File: src/rtl/pll_supervisor_pkg.sv
// pll_sup_pkg: shared types and constants for the PLL lock supervisor.
//   state_e       one-hot FSM state encodings
//   STATUS_W      width of the saturating status counters
//   IDX_RESET/RUN bit positions of the RESET and RUN state flops
//   cnt_width()   width of the shared down-counter for the given cycle counts
package pll_sup_pkg;

    localparam int STATUS_W  = 8;
    localparam int IDX_RESET = 0;
    localparam int IDX_RUN   = 3;

    typedef enum logic [3:0] {
        ST_RESET = 4'b0001,
        ST_WAIT  = 4'b0010,
        ST_QUAL  = 4'b0100,
        ST_RUN   = 4'b1000
    } state_e;

    // Largest reload value needs $clog2(max) bits; one extra keeps headroom
    // for the exact power-of-two case.
    function automatic int cnt_width(input int a, input int b, input int c);
        int m;
        m = a;
        if (b > m) m = b;
        if (c > m) m = c;
        return $clog2(m) + 1;
    endfunction

endpackage

File: src/rtl/pll_supervisor_if.sv
// pll_supervisor_if: PLL-facing and status signals of the lock supervisor.
//   locked       PLL LOCK (asynchronous)
//   rearm        single-cycle request to re-reset the PLL
//   pll_resetb   PLL RESETB, active low
//   ready        PLL locked and qualified
//   retry_count  saturating lock-timeout count
//   loss_count   saturating lock-loss count
// modport slave is the supervisor side, master is the environment side.
interface pll_supervisor_if;
    import pll_sup_pkg::*;

    logic                locked;
    logic                rearm;
    logic                pll_resetb;
    logic                ready;
    logic [STATUS_W-1:0] retry_count;
    logic [STATUS_W-1:0] loss_count;

    modport master (
        output locked, rearm,
        input  pll_resetb, ready, retry_count, loss_count
    );

    modport slave (
        input  locked, rearm,
        output pll_resetb, ready, retry_count, loss_count
    );

endinterface

File: src/rtl/pll_supervisor_sync2.sv
// sync2: generic two-flop synchronizer with synchronous active-low reset.
//   clk_i   destination clock
//   rst_ni  synchronous reset, active low (flops clear to 0)
//   d_i     asynchronous input
//   q_o     synchronized output, two edges of latency
module sync2 #(
    parameter int W = 1
) (
    input  logic         clk_i,
    input  logic         rst_ni,
    input  logic [W-1:0] d_i,
    output logic [W-1:0] q_o
);

    logic [W-1:0] meta_q;
    logic [W-1:0] sync_q;

    always_ff @(posedge clk_i) begin
        if (!rst_ni) begin
            meta_q <= '0;
            sync_q <= '0;
        end else begin
            meta_q <= d_i;
            sync_q <= meta_q;
        end
    end

    assign q_o = sync_q;

endmodule

File: src/rtl/pll_supervisor.sv
// pll_supervisor: drives SB_PLL40_CORE RESETB, watches LOCK, re-arms the PLL
// on lock timeout or lock loss, and raises ready after a stable-lock window.
//   clock_in  reference clock (same net as PLL REFERENCECLK)
//   resetn    synchronous active-low reset
//   bus       pll_supervisor_if.slave (locked, rearm in; pll_resetb, ready,
//             retry_count, loss_count out)
// Define PLL_SUP_STATUS_EN to build the saturating retry/loss counters;
// otherwise both status outputs read 0 and the FSM is unchanged.
module pll_supervisor
    import pll_sup_pkg::*;
#(
    parameter int RESET_CYCLES  = 16,
    parameter int LOCK_TIMEOUT  = 100000,
    parameter int STABLE_CYCLES = 1024
) (
    input  logic             clock_in,
    input  logic             resetn,
    pll_supervisor_if.slave  bus
);

    localparam int CW = cnt_width(RESET_CYCLES, LOCK_TIMEOUT, STABLE_CYCLES);

    // Each state is occupied for N cycles by loading N-1 on entry and
    // leaving on the cycle the counter reads zero.
    localparam logic [CW-1:0] RST_LD = CW'(RESET_CYCLES - 1);
    localparam logic [CW-1:0] TO_LD  = CW'(LOCK_TIMEOUT - 1);
    localparam logic [CW-1:0] QU_LD  = CW'(STABLE_CYCLES - 1);

    state_e        state_q, state_d;
    logic [CW-1:0] cnt_q, cnt_d;
    logic [3:0]    st_bits;
    logic          lock_s;
    logic          cnt_zero;

    sync2 #(.W(1)) u_lock_sync (
        .clk_i  (clock_in),
        .rst_ni (resetn),
        .d_i    (bus.locked),
        .q_o    (lock_s)
    );

    assign cnt_zero = (cnt_q == '0);

    always_ff @(posedge clock_in) begin
        if (!resetn) begin
            state_q <= ST_RESET;
            cnt_q   <= RST_LD;
        end else begin
            state_q <= state_d;
            cnt_q   <= cnt_d;
        end
    end

    always_comb begin
        state_d = state_q;
        cnt_d   = cnt_q;
        if (bus.rearm) begin
            // Overrides every other transition, including a restart of an
            // in-progress RESET hold.
            state_d = ST_RESET;
            cnt_d   = RST_LD;
        end else begin
            case (state_q)
                ST_RESET: begin
                    if (cnt_zero) begin
                        state_d = ST_WAIT;
                        cnt_d   = TO_LD;
                    end else begin
                        cnt_d = cnt_q - CW'(1);
                    end
                end
                ST_WAIT: begin
                    // Lock is tested first so it wins over a same-cycle timeout.
                    if (lock_s) begin
                        state_d = ST_QUAL;
                        cnt_d   = QU_LD;
                    end else if (cnt_zero) begin
                        state_d = ST_RESET;
                        cnt_d   = RST_LD;
                    end else begin
                        cnt_d = cnt_q - CW'(1);
                    end
                end
                ST_QUAL: begin
                    if (!lock_s) begin
                        state_d = ST_WAIT;
                        cnt_d   = TO_LD;
                    end else if (cnt_zero) begin
                        state_d = ST_RUN;
                        cnt_d   = '0;
                    end else begin
                        cnt_d = cnt_q - CW'(1);
                    end
                end
                ST_RUN: begin
                    if (!lock_s) begin
                        state_d = ST_RESET;
                        cnt_d   = RST_LD;
                    end
                end
                default: begin
                    state_d = ST_RESET;
                    cnt_d   = RST_LD;
                end
            endcase
        end
    end

    // Outputs come straight off single state flops so they cannot glitch.
    assign st_bits        = state_q;
    assign bus.pll_resetb = ~st_bits[IDX_RESET];
    assign bus.ready      = st_bits[IDX_RUN];

`ifdef PLL_SUP_STATUS_EN
    logic                timeout_ev;
    logic                loss_ev;
    logic [STATUS_W-1:0] retry_q;
    logic [STATUS_W-1:0] loss_q;

    // rearm masks both events: it forces RESET without being counted.
    assign timeout_ev = !bus.rearm && (state_q == ST_WAIT) && !lock_s && cnt_zero;
    assign loss_ev    = !bus.rearm && (state_q == ST_RUN)  && !lock_s;

    always_ff @(posedge clock_in) begin
        if (!resetn) begin
            retry_q <= '0;
            loss_q  <= '0;
        end else begin
            if (timeout_ev && (retry_q != '1)) retry_q <= retry_q + STATUS_W'(1);
            if (loss_ev    && (loss_q  != '1)) loss_q  <= loss_q  + STATUS_W'(1);
        end
    end

    assign bus.retry_count = retry_q;
    assign bus.loss_count  = loss_q;
`else
    assign bus.retry_count = '0;
    assign bus.loss_count  = '0;
`endif

endmodule

File: src/flat_wrapper.sv
// flat-port wrapper written by rule: the top's interface ports become plain ports
module pll_supervisor_flat import pll_sup_pkg::*;
#(
    parameter int RESET_CYCLES  = 16,
    parameter int LOCK_TIMEOUT  = 100000,
    parameter int STABLE_CYCLES = 1024
)
  (clock_in, resetn, bus_locked, bus_rearm, bus_pll_resetb, bus_ready, bus_retry_count, bus_loss_count);
  pll_supervisor_if bus_i ();
  input  logic clock_in;
  input  logic resetn;
  input wire logic [$bits(bus_i.locked)-1:0] bus_locked;
  input wire logic [$bits(bus_i.rearm)-1:0] bus_rearm;
  output wire logic [$bits(bus_i.pll_resetb)-1:0] bus_pll_resetb;
  output wire logic [$bits(bus_i.ready)-1:0] bus_ready;
  output wire logic [$bits(bus_i.retry_count)-1:0] bus_retry_count;
  output wire logic [$bits(bus_i.loss_count)-1:0] bus_loss_count;
  assign bus_i.locked = bus_locked;
  assign bus_i.rearm = bus_rearm;
  assign bus_pll_resetb = bus_i.pll_resetb;
  assign bus_ready = bus_i.ready;
  assign bus_retry_count = bus_i.retry_count;
  assign bus_loss_count = bus_i.loss_count;
  pll_supervisor #(.RESET_CYCLES(RESET_CYCLES), .LOCK_TIMEOUT(LOCK_TIMEOUT), .STABLE_CYCLES(STABLE_CYCLES)) u_core (.clock_in(clock_in), .resetn(resetn), .bus(bus_i));
endmodule
File: config.mk
export PLATFORM = ihp-sg13g2
export DESIGN_NAME = pll_supervisor_flat
export DESIGN_NICKNAME = d
export VERILOG_FILES = /design/src/rtl/pll_supervisor_pkg.sv /design/src/rtl/pll_supervisor_if.sv /design/src/rtl/pll_supervisor_sync2.sv /design/src/rtl/pll_supervisor.sv /design/src/flat_wrapper.sv
export SDC_FILE = /design/constraint.sdc
export NUM_CORES = 1
export LEC_CHECK = 0
export BUFFER_PORTS_ARGS = -buffer_cell sg13g2_buf_2
export CAP_MARGIN = 20
export CORE_MARGIN = 24
export CORE_UTILIZATION = 59
export CTS_CLUSTER_DIAMETER = 50
export CTS_CLUSTER_SIZE = 5
export DETAILED_ROUTE_END_ITERATION = 10
export PLACE_DENSITY_LB_ADDON = 0.2
export SLEW_MARGIN = 15
export SYNTH_ARGS = -nofsm -noshare
export SYNTH_HDL_FRONTEND = slang
export SYNTH_HIERARCHICAL = 1
export SYNTH_SLANG_ARGS = --single-unit
File: constraint.sdc
create_clock -name clock_in -period 2.05 [get_ports clock_in]
set_clock_uncertainty 0.1 [all_clocks]
set_input_delay 0.3075 -clock clock_in [delete_from_list [all_inputs] [get_ports clock_in]]
set_output_delay 0.3075 -clock clock_in [all_outputs]
set_load 0.02 [all_outputs]
; Word level (Yosys, flattened, before mapping)
; Index checks and enable logic that the tools add are counted.
[word_totals]
regBits = 24
latchBits = 0
mem_bits_rw = 0
mem_bits_ro = 0
input_bits = 4
out_inout_bits = 18
word_cells = 32
n_memories = 0
[op_classes]
add_sub_neg = 1
n_mul = 0
div_mod_pow = 0
n_lt_le_gt_ge = 0
eq_ne = 8
shift = 0
mux = 14
bitwise = 2
n_reduce_logical = 3
[ops]
columns = op, n
row1 = 18-bit two-way mux, 6
row2 = 18-bit case mux with 4 select lines, 1
row3 = 4-bit two-way mux, 6
row4 = 18-bit zero test, 1
row5 = 18-bit by 1-bit subtractor with 18-bit output (second input constant), 1
row6 = 4-bit case mux with 4 select lines, 1
row7 = 3-bit by 2-bit != test with 1-bit output (second input constant), 2
row8 = 4-bit by 1-bit == test with 1-bit output (second input constant), 1
row9 = 4-bit by 2-bit == test with 1-bit output (second input constant), 1
row10 = 4-bit by 3-bit == test with 1-bit output (second input constant), 1
row11 = 4-bit == test (second input constant), 1
row12 = 4-bit AND reduction, 1
row13 = 2-bit by 1-bit != test with 1-bit output (second input constant), 1
row14 = 2-bit != test (second input constant), 1
row15 = 1-bit NOT, 2
row16 = 2-bit OR reduction, 1

; Depth between registers and ports, before layout
; Gate-level depths: netlist of run 1.
[logic_depth]
ltp_word = 4
mapped_depth = 7
depth_no_buf = 6

; Cells and area by module
; The synthesis of run 1 kept the hierarchy.
[modules_own_cells]
columns = module, instances, cells_per_inst, area_per_inst_um2, seq_area_each_um2
row1 = pll_supervisor, 1, 230, 3046.2, 1077.8
row2 = sync2, 1, 5, 123.4, 98.0

; Least setup slack after synthesis of run 1
; Ideal clock, no wire load.
[synth_timing]
path_type = register to register
start = register u_core.cnt_q[0]
end = register u_core.cnt_q[1]
setup_ns = 0.138
arrival_ns = 1.192
t_required_ns = 1.812
path_slack_ns = 0.620
stages_incl_launch_ff = 8
path_buffers = 1
period_less_slack_ns = 1.430
cell_sequence = dfrbpq_1 nor4_2 and4_2 nand3_1 buf_4 o21ai_1 a21o_1 nand3_1
[synth_via]
elab_chain_cells = 4
elab_cells_between_ends = 8
cone_classes = add/sub (1) / mux (6) / reduce/logical (1)
[synth_rtl]
columns = item, line_no
row1 = start: declaration, pll_supervisor.sv:30  ; logic [CW-1:0] cnt_q, cnt_d;
row2 = start signal: assignment, pll_supervisor.sv:50  ; cnt_q <= cnt_d;
row3 = 18-bit by 1-bit subtractor with 18-bit output or 18-bit zero test (tied branches), -
row4 = "18-bit two-way mux, on equally long branches", "pll_supervisor.sv:88, pll_supervisor.sv:77"
row5 = "18-bit two-way mux, on equally long branches", "pll_supervisor.sv:85, pll_supervisor.sv:74"
row6 = 18-bit case mux with 4 select lines *, pll_supervisor.sv:63  ; case (state_q)
; Every way passes the cells marked *; elsewhere a longest branch is shown, timed or not.
; A chain may end at the register's enable or synchronous reset.

; Final worst setup path of run 1
[layout_timing]
start = register u_core.cnt_q[8]
end = register u_core.state_q[3], in the netlist u_core/st_bits[3]
[layout_via]
elab_chain_cells = 3
elab_cells_between_ends = 5
cone_classes = eq/ne (3) / reduce/logical (2)
[layout_rtl]
columns = item, line_no
row1 = 18-bit zero test *, pll_supervisor.sv:42  ; assign cnt_zero = (cnt_q == '0);
row2 = 3-bit by 2-bit != test with 1-bit output (no line) or 2-bit by 1-bit != test with 1-bit output (tied branches), -
row3 = 4-bit AND reduction (no line) *, -
row4 = end signal: assignment, pll_supervisor.sv:49  ; state_q <= state_d;
row5 = end: declaration, pll_supervisor.sv:29  ; state_e state_q, state_d;
; Marks and branches as above.

==> impl_metrics.yaml, run 1 <==
timing:
  setup_tns_ns: 0
  drv_slew: 0
  hold_violations: 0
  slew_headroom_pct: 87.0
  fin_crit_sh_pct: 79.9
  whs_ns: 0.156
  setup_viol: 0
  period_needed_ns: 1.64
  drv_fanout: 0
  rsz0062_at_grt: "no"
  max_freq_ghz: 0.611
  tightest_slew_ns: 0.326
logic_synthesis:
  synth_top_area_share_pct: 37.1
  yosys.area.top_type: "dfrbpq_1"
  yosys_most_used_dff: "dfrbpq_1"
  synth.area.mux_share_pct: 0.572
  synth-xor-area-share_pct: 4.12
  yosys.area_share.simple_pct: 30.9
  synth.distinct_cells: 34
  ys_ff_latch: 24
  seq_area_frac_synth_pct: 37.1
  netlist_top_cells_count: "a21oi_1, dfrbpq_1, nor2_1, buf_1, o21ai_1"
  synth_comb_area_leader: "simple AND/OR/NAND/NOR gates"
  syn_area_um2: 3170
  synth_compound_area_share_pct: 18.6
  synthTopCellsByArea: "dfrbpq_1, a21oi_1, o21ai_1, nor2_1, buf_1"
  yosysWarnings: 5
  netlist_instances: 235
  avgSynthCellArea_um2: 13.5
cts:
  clk_latency_ns: 0.19
  htree_levels: 2
  ctsResizeCount: 0
  cts_hold_buf: 0
  post-cts-setup-buffers: 0
  cts_root_buf: "buf_4"
  clkSlewWorstSetupHoldPaths_ns: 0.05
  cts_tree: "done"
  clock_path_buffers: 2
  clock-sinks: 24
  cts_buffers: 5
floorplan:
  tapCellCount: 0
  row_count: 18
  core_area_um2: 4960
  die_area_um2: 14700
  chipWidth_um: 121
  ios: 22
  start_util_pct: 63.9
  die_h_um: 121
grt:
  track_usage_pct: 5.88
  antenna_found_initial: 0
  grt_pass1_wl_um: 9560
  grt_max_degree: 9
  grt_pass1_vias: 1573
  grt_overflow_total: 0
layout:
  fillerInstances: 268
  synthToLayoutAreaGrowth_pct: 8.59
  final_area_um2: 3440
  layout.nets: 276
  finalNonFillerCells: 270
  drive_gt1_share_pct: 5.19
  final-seq-area_um2: 1180
  diodes: 0
  multiInputGateArea_um2: 1720
  utilization_pct: 69.3
route:
  drc_errors: 0
  wl_metal3_um: 2390
  drtIter0Drc: 176
  routed_wl_um: 5940
  first_pass_iters: 4
  vias: 1651
  wl_metal4_um: 455
  via_per_inst: 6.11
  routedWlPerCell_um: 22.0
  drt-metal2-wl_um: 3050
  ant_nets: 0
critical_path:
  worstPathArrival_ns: 1.57
  cp-end-kind: "flip-flop"
  critPathKind: "flip-flop to flip-flop"
  required_ns: 1.98
  path_max_fanout: 7
  startpoint_type: "flip-flop"
placement:
  gp_congestion: 0.479
  place.port_buffers: 5
  hpwl_um: 4720
  placed_cell_area_um2: 3370
  placedCellCount: 265
job:
  max_cap_violations: 0
pwr:
  power.leakage_nw: 105
  power_density_nw_per_um2: 244
  irDropWorstVdd_v: 0.00313
run_status:
  status: "completed"
hold_path:
  min_path_type: "input pin to flip-flop"
[layout by cell type (no fill, tap or decap), drive strengths merged, types with 6 or more instances in the layout]
cell / n
nor3: 9
xnor2: 6
nor2b: 9
or2: 6
a22oi: 6
nor4: 7
o21ai: 22
tiehi: 24
nand2: 16
nand2b: 9
nor2: 23
buf: 24
a21oi: 24
tielo: 16
inv: 7
dfrbpq: 24
and2: 8
[critical path, cell delays in order (launching register included)]
cell and delay, ns:
dfrbpq_1 0.21, nor3_1 0.22, and4_2 0.27, nand3_1 0.29, and2_2 0.20, nor4_1 0.18
[per-layer routing]
metal | track usage (%) | part of all wire, %
Metal5 | 0 | 0.79
Metal4 | 0.162 | 7.7
Metal3 | 8.71 | 40
Metal2 | 15.5 | 51
[worst paths after layout]
check	start	to	slack, ns	cells past startpoint
min	bus_locked	u_core/u_lock_sync/meta_q$_SDFF_PN0_	0.16	2
max reg2reg	u_core/cnt_q[8]$_SDFFE_PP0P_	u_core/st_bits[3]$_SDFFE_PP0P_	0.41	5
max	u_core/cnt_q[8]$_SDFFE_PP0P_	u_core/st_bits[3]$_SDFFE_PP0P_	0.41	5
min reg2reg	u_core/u_lock_sync/meta_q$_SDFF_PN0_	u_core/u_lock_sync/q_o$_SDFF_PN0_	0.17	1
[metrics by stage]
step	total power (W)	setup slack, ns
after global routing	0.000872	0.269
after detailed placement	0.000662	0.421
after CTS	0.000848	0.410
after global placement	0.000662	0.415
final	0.000840	0.412
after floorplan	0.000662	0.620
[kinds of logic (layout without fill, tap and decap cells)]
kind of cell	Yosys count	in the layout
AOI/OAI and AO/OA	60	60
xor gates and xnor gates	9	9
buffers and inverters	33	31
DFF	24	24
muxes	1	1
other	3	40
and+or+nand+nor	105	105
[report_power, final]
part | switching [W] | internal, W | total (W)
Combinational | 0.0000256 | 0.00000642 | 0.0000320
Clock | 0.0000937 | 0.0000898 | 0.000184
Sequential | 0.00000203 | 0.000623 | 0.000625
Total | 0.000121 | 0.000719 | 0.000840
[state kept, by name, indices dropped and copies added, names as in the netlist]
register and count:
u_core/u_lock_sync/meta_q 1, u_core/cnt_q 18, u_core/st_bits 4, u_core/u_lock_sync/q_o 1
[layout make-up]
type                            instances  share of cell area, %
Multi-Input combinational cell        175                   49.9
Sequential cell                        24                   34.2
Tie cell                               40                   8.43
Timing Repair Buffer                   19                   4.27
Clock buffer                            5                   2.11
Inverter                                7                   1.11
Note: power is estimated with default switching activity, not from simulation.
==> run 2: changes to the inputs <==
- CORE_ASPECT_RATIO: not set -> 0.7
- CORE_UTILIZATION: 59 -> 53
- clock period: 2.05 -> 1.4 ns (I/O delays scaled with it)
==> run 2 against run 1 <==
  * The run now ends with negative setup slack unresolved
  * Count of clock-buffer cells in the layout unchanged
  * Non-clock buffer count increased by 34
  * Combinational power increased by 59%
  * Sequential share of layout area decreased by 3.2 points
  * Cell count increased by 13%
  * Global-route usage decreased by 0.063 points
  * Sequential power increased by 46%
  * Die area increased by 7.6%
  * Critical path depth increased by 3
  * Flip-flop and latch count unchanged
  * Hold slack got worse by 0.086 ns
  * Largest power group unchanged
==> impl_metrics.yaml, run 2 (same netlist as run 1, synthesis figures left out) <==
critical_path:
  startpoint_type: "flip-flop"
  path_cells: "nor2_1 > and4_2 > nand3_1 > buf_4 > buf_1 > o21ai_1 > a21o_1 > nand3_1"
  required_ns: 1.37
  cp_top_family: "simple AND/OR/NAND/NOR gates"
  critPathMaxStageDelay_ns: 0.25
  path_buf_inv: 2
  cp_common_cell: "nand3_1"
  cp_slowest_cell: "and4_2"
  worstPathArrival_ns: 1.37
  cp-end-kind: "flip-flop"
  path_max_fanout: 7
  critPathKind: "flip-flop to flip-flop"
placement:
  hpwl_um: 5080
  gp_congestion: 0.495
  placed_cell_area_um2: 3550
  place.port_buffers: 5
grt:
  antenna_found_initial: 0
  grt_overflow_total: 0
  grt_pass1_wl_um: 10600
  globalRoutemetal3Util_pct: 9.36
  grt_busiest_layer: "Metal2"
  track_usage_pct: 5.81
  grt_max_degree: 9
  metal4_usage_pct: 0.179
  grt_use_metal2_pct: 14.4
  grt_pass1_vias: 1782
route:
  drtIter0Drc: 106
  drc_errors: 0
  first_pass_iters: 4
  ant_nets: 0
  via_per_inst: 5.88
  vias: 1787
  routed_wl_um: 6660
  routedWlPerCell_um: 21.9
hold_path:
  min_path_type: "input pin to flip-flop"
floorplan:
  row_count: 16
  chipWidth_um: 140
  ios: 22
  die_area_um2: 15800
  tapCellCount: 0
  die_h_um: 113
  core_area_um2: 5570
  start_util_pct: 56.9
timing:
  slew_headroom_pct: 86.0
  fin_crit_sh_pct: 100
  setup_slack_ns: -0.00279
  setup_viol: 1
  drv_fanout: 0
  rsz0062_at_grt: "yes"
  period_needed_ns: 1.40
  max_freq_ghz: 0.713
  tightest_slew_ns: 0.350
  hold_violations: 0
  drv_slew: 0
pwr:
  p_int_w: 0.00105
  p_total_w: 0.00124
  p_switching_w: 0.000188
  clockPowerShare_pct: 22.3
  sw_frac_of_total_pct: 15.2
  power_density_nw_per_um2: 327
  power_frac_seq_pct: 73.6
  irDropWorstVdd_v: 0.00632
  power.leakage_nw: 125
  p_comb_share_pct: 4.1
layout:
  regMostFlops: "u_core/cnt_q"
  utilization_pct: 68.1
  layout.nets: 310
  largest_reg_flops: 18
  fillerInstances: 286
  drive_gt1_share_pct: 11.2
  synthToLayoutAreaGrowth_pct: 19.8
  layout_common_cells: "buf_1, tiehi, dfrbpq_1"
  layout_commonest_cell: "buf_1"
  diodes: 0
  final_area_um2: 3800
cts:
  cts_buffers: 5
  clk_latency_ns: 0.19
  htree_levels: 2
  cts_tree: "done"
  clkSlewWorstSetupHoldPaths_ns: 0.05
  clock_path_buffers: 2
  clock-sinks: 24
  cts_root_buf: "buf_4"
run_status:
  violations: "negative setup slack"
  status: "finished, violations left"
job:
  max_cap_violations: 0
-- run 2: worst paths after layout --
check | start | to | slack (ns) | depth (start not counted)
worst max-delay path | u_core/cnt_q[4]$_SDFFE_PP0P_ | u_core/cnt_q[1]$_SDFFE_PP1P_ | -0.003 | 8
worst min-delay path | bus_locked | u_core/u_lock_sync/meta_q$_SDFF_PN0_ | 0.07 | 2
worst max register to register | u_core/cnt_q[4]$_SDFFE_PP0P_ | u_core/cnt_q[1]$_SDFFE_PP1P_ | -0.003 | 8
worst min register to register | u_core/u_lock_sync/meta_q$_SDFF_PN0_ | u_core/u_lock_sync/q_o$_SDFF_PN0_ | 0.17 | 1
-- run 2: metrics by stage --
| step | hold slack [ns] | setup TNS (ns) | std cells | setup slack [ns] |
|---|---|---|---|---|
| global placement | 0.158 | 0 | 289 | 0.0264 |
| CTS | 0.0694 | -0.0138 | 296 | -0.00975 |
| finish | 0.0705 | -0.00279 | 304 | -0.00279 |
| global route | 0.0712 | -0.900 | 304 | -0.0857 |
| detailed placement | 0.154 | -0.0117 | 289 | -0.0101 |
| floorplan | 0.149 | 0 | 272 | 0.00338 |
-- run 2: cell type report --
class	count	area, um^2	share of cell area, %
clock buffer	5	72.6	1.91
sequential	24	1180	31.0
multi-input combinational	175	1790	47.2
timing repair buffer	53	426	11.2
tie	40	290	7.64
inverter	7	38.1	1.00
-- run 2: layer usage --
layer	wire length, um	vias up
Metal5	0	-
Metal4	406	0
Metal3	2950	88
Metal1	-	918
Metal2	3300	781
-- run 2: worst register-to-register path, delay by kind of cell, from the launching register on --
kind                   cells  stage delay (ns)
DFF                        1             0.20
and+or+nand+nor            4             0.59
AOI/OAI and AO/OA          2             0.20
buffers and inverters      2             0.19
-- run 2: what timing repair did --
action,in CTS,in global routing
pin swaps,4,15
endpoints found under the setup margin,5,20
cloned,0,0
hold buffers,0,0
setup buffers,2,8
resized for setup,2,15
-- run 2: power by group through the flow --
stage / registers (W) / clock network, W / logic (W)
global route: 0.000914 / 0.000305 / 0.0000582
finish: 0.000915 / 0.000278 / 0.0000510
global placement: 0.000926 / 0 / 0.0000464
CTS: 0.000914 / 0.000282 / 0.0000474
floorplan: 0.000926 / 0 / 0.0000438
detailed placement: 0.000926 / 0 / 0.0000471
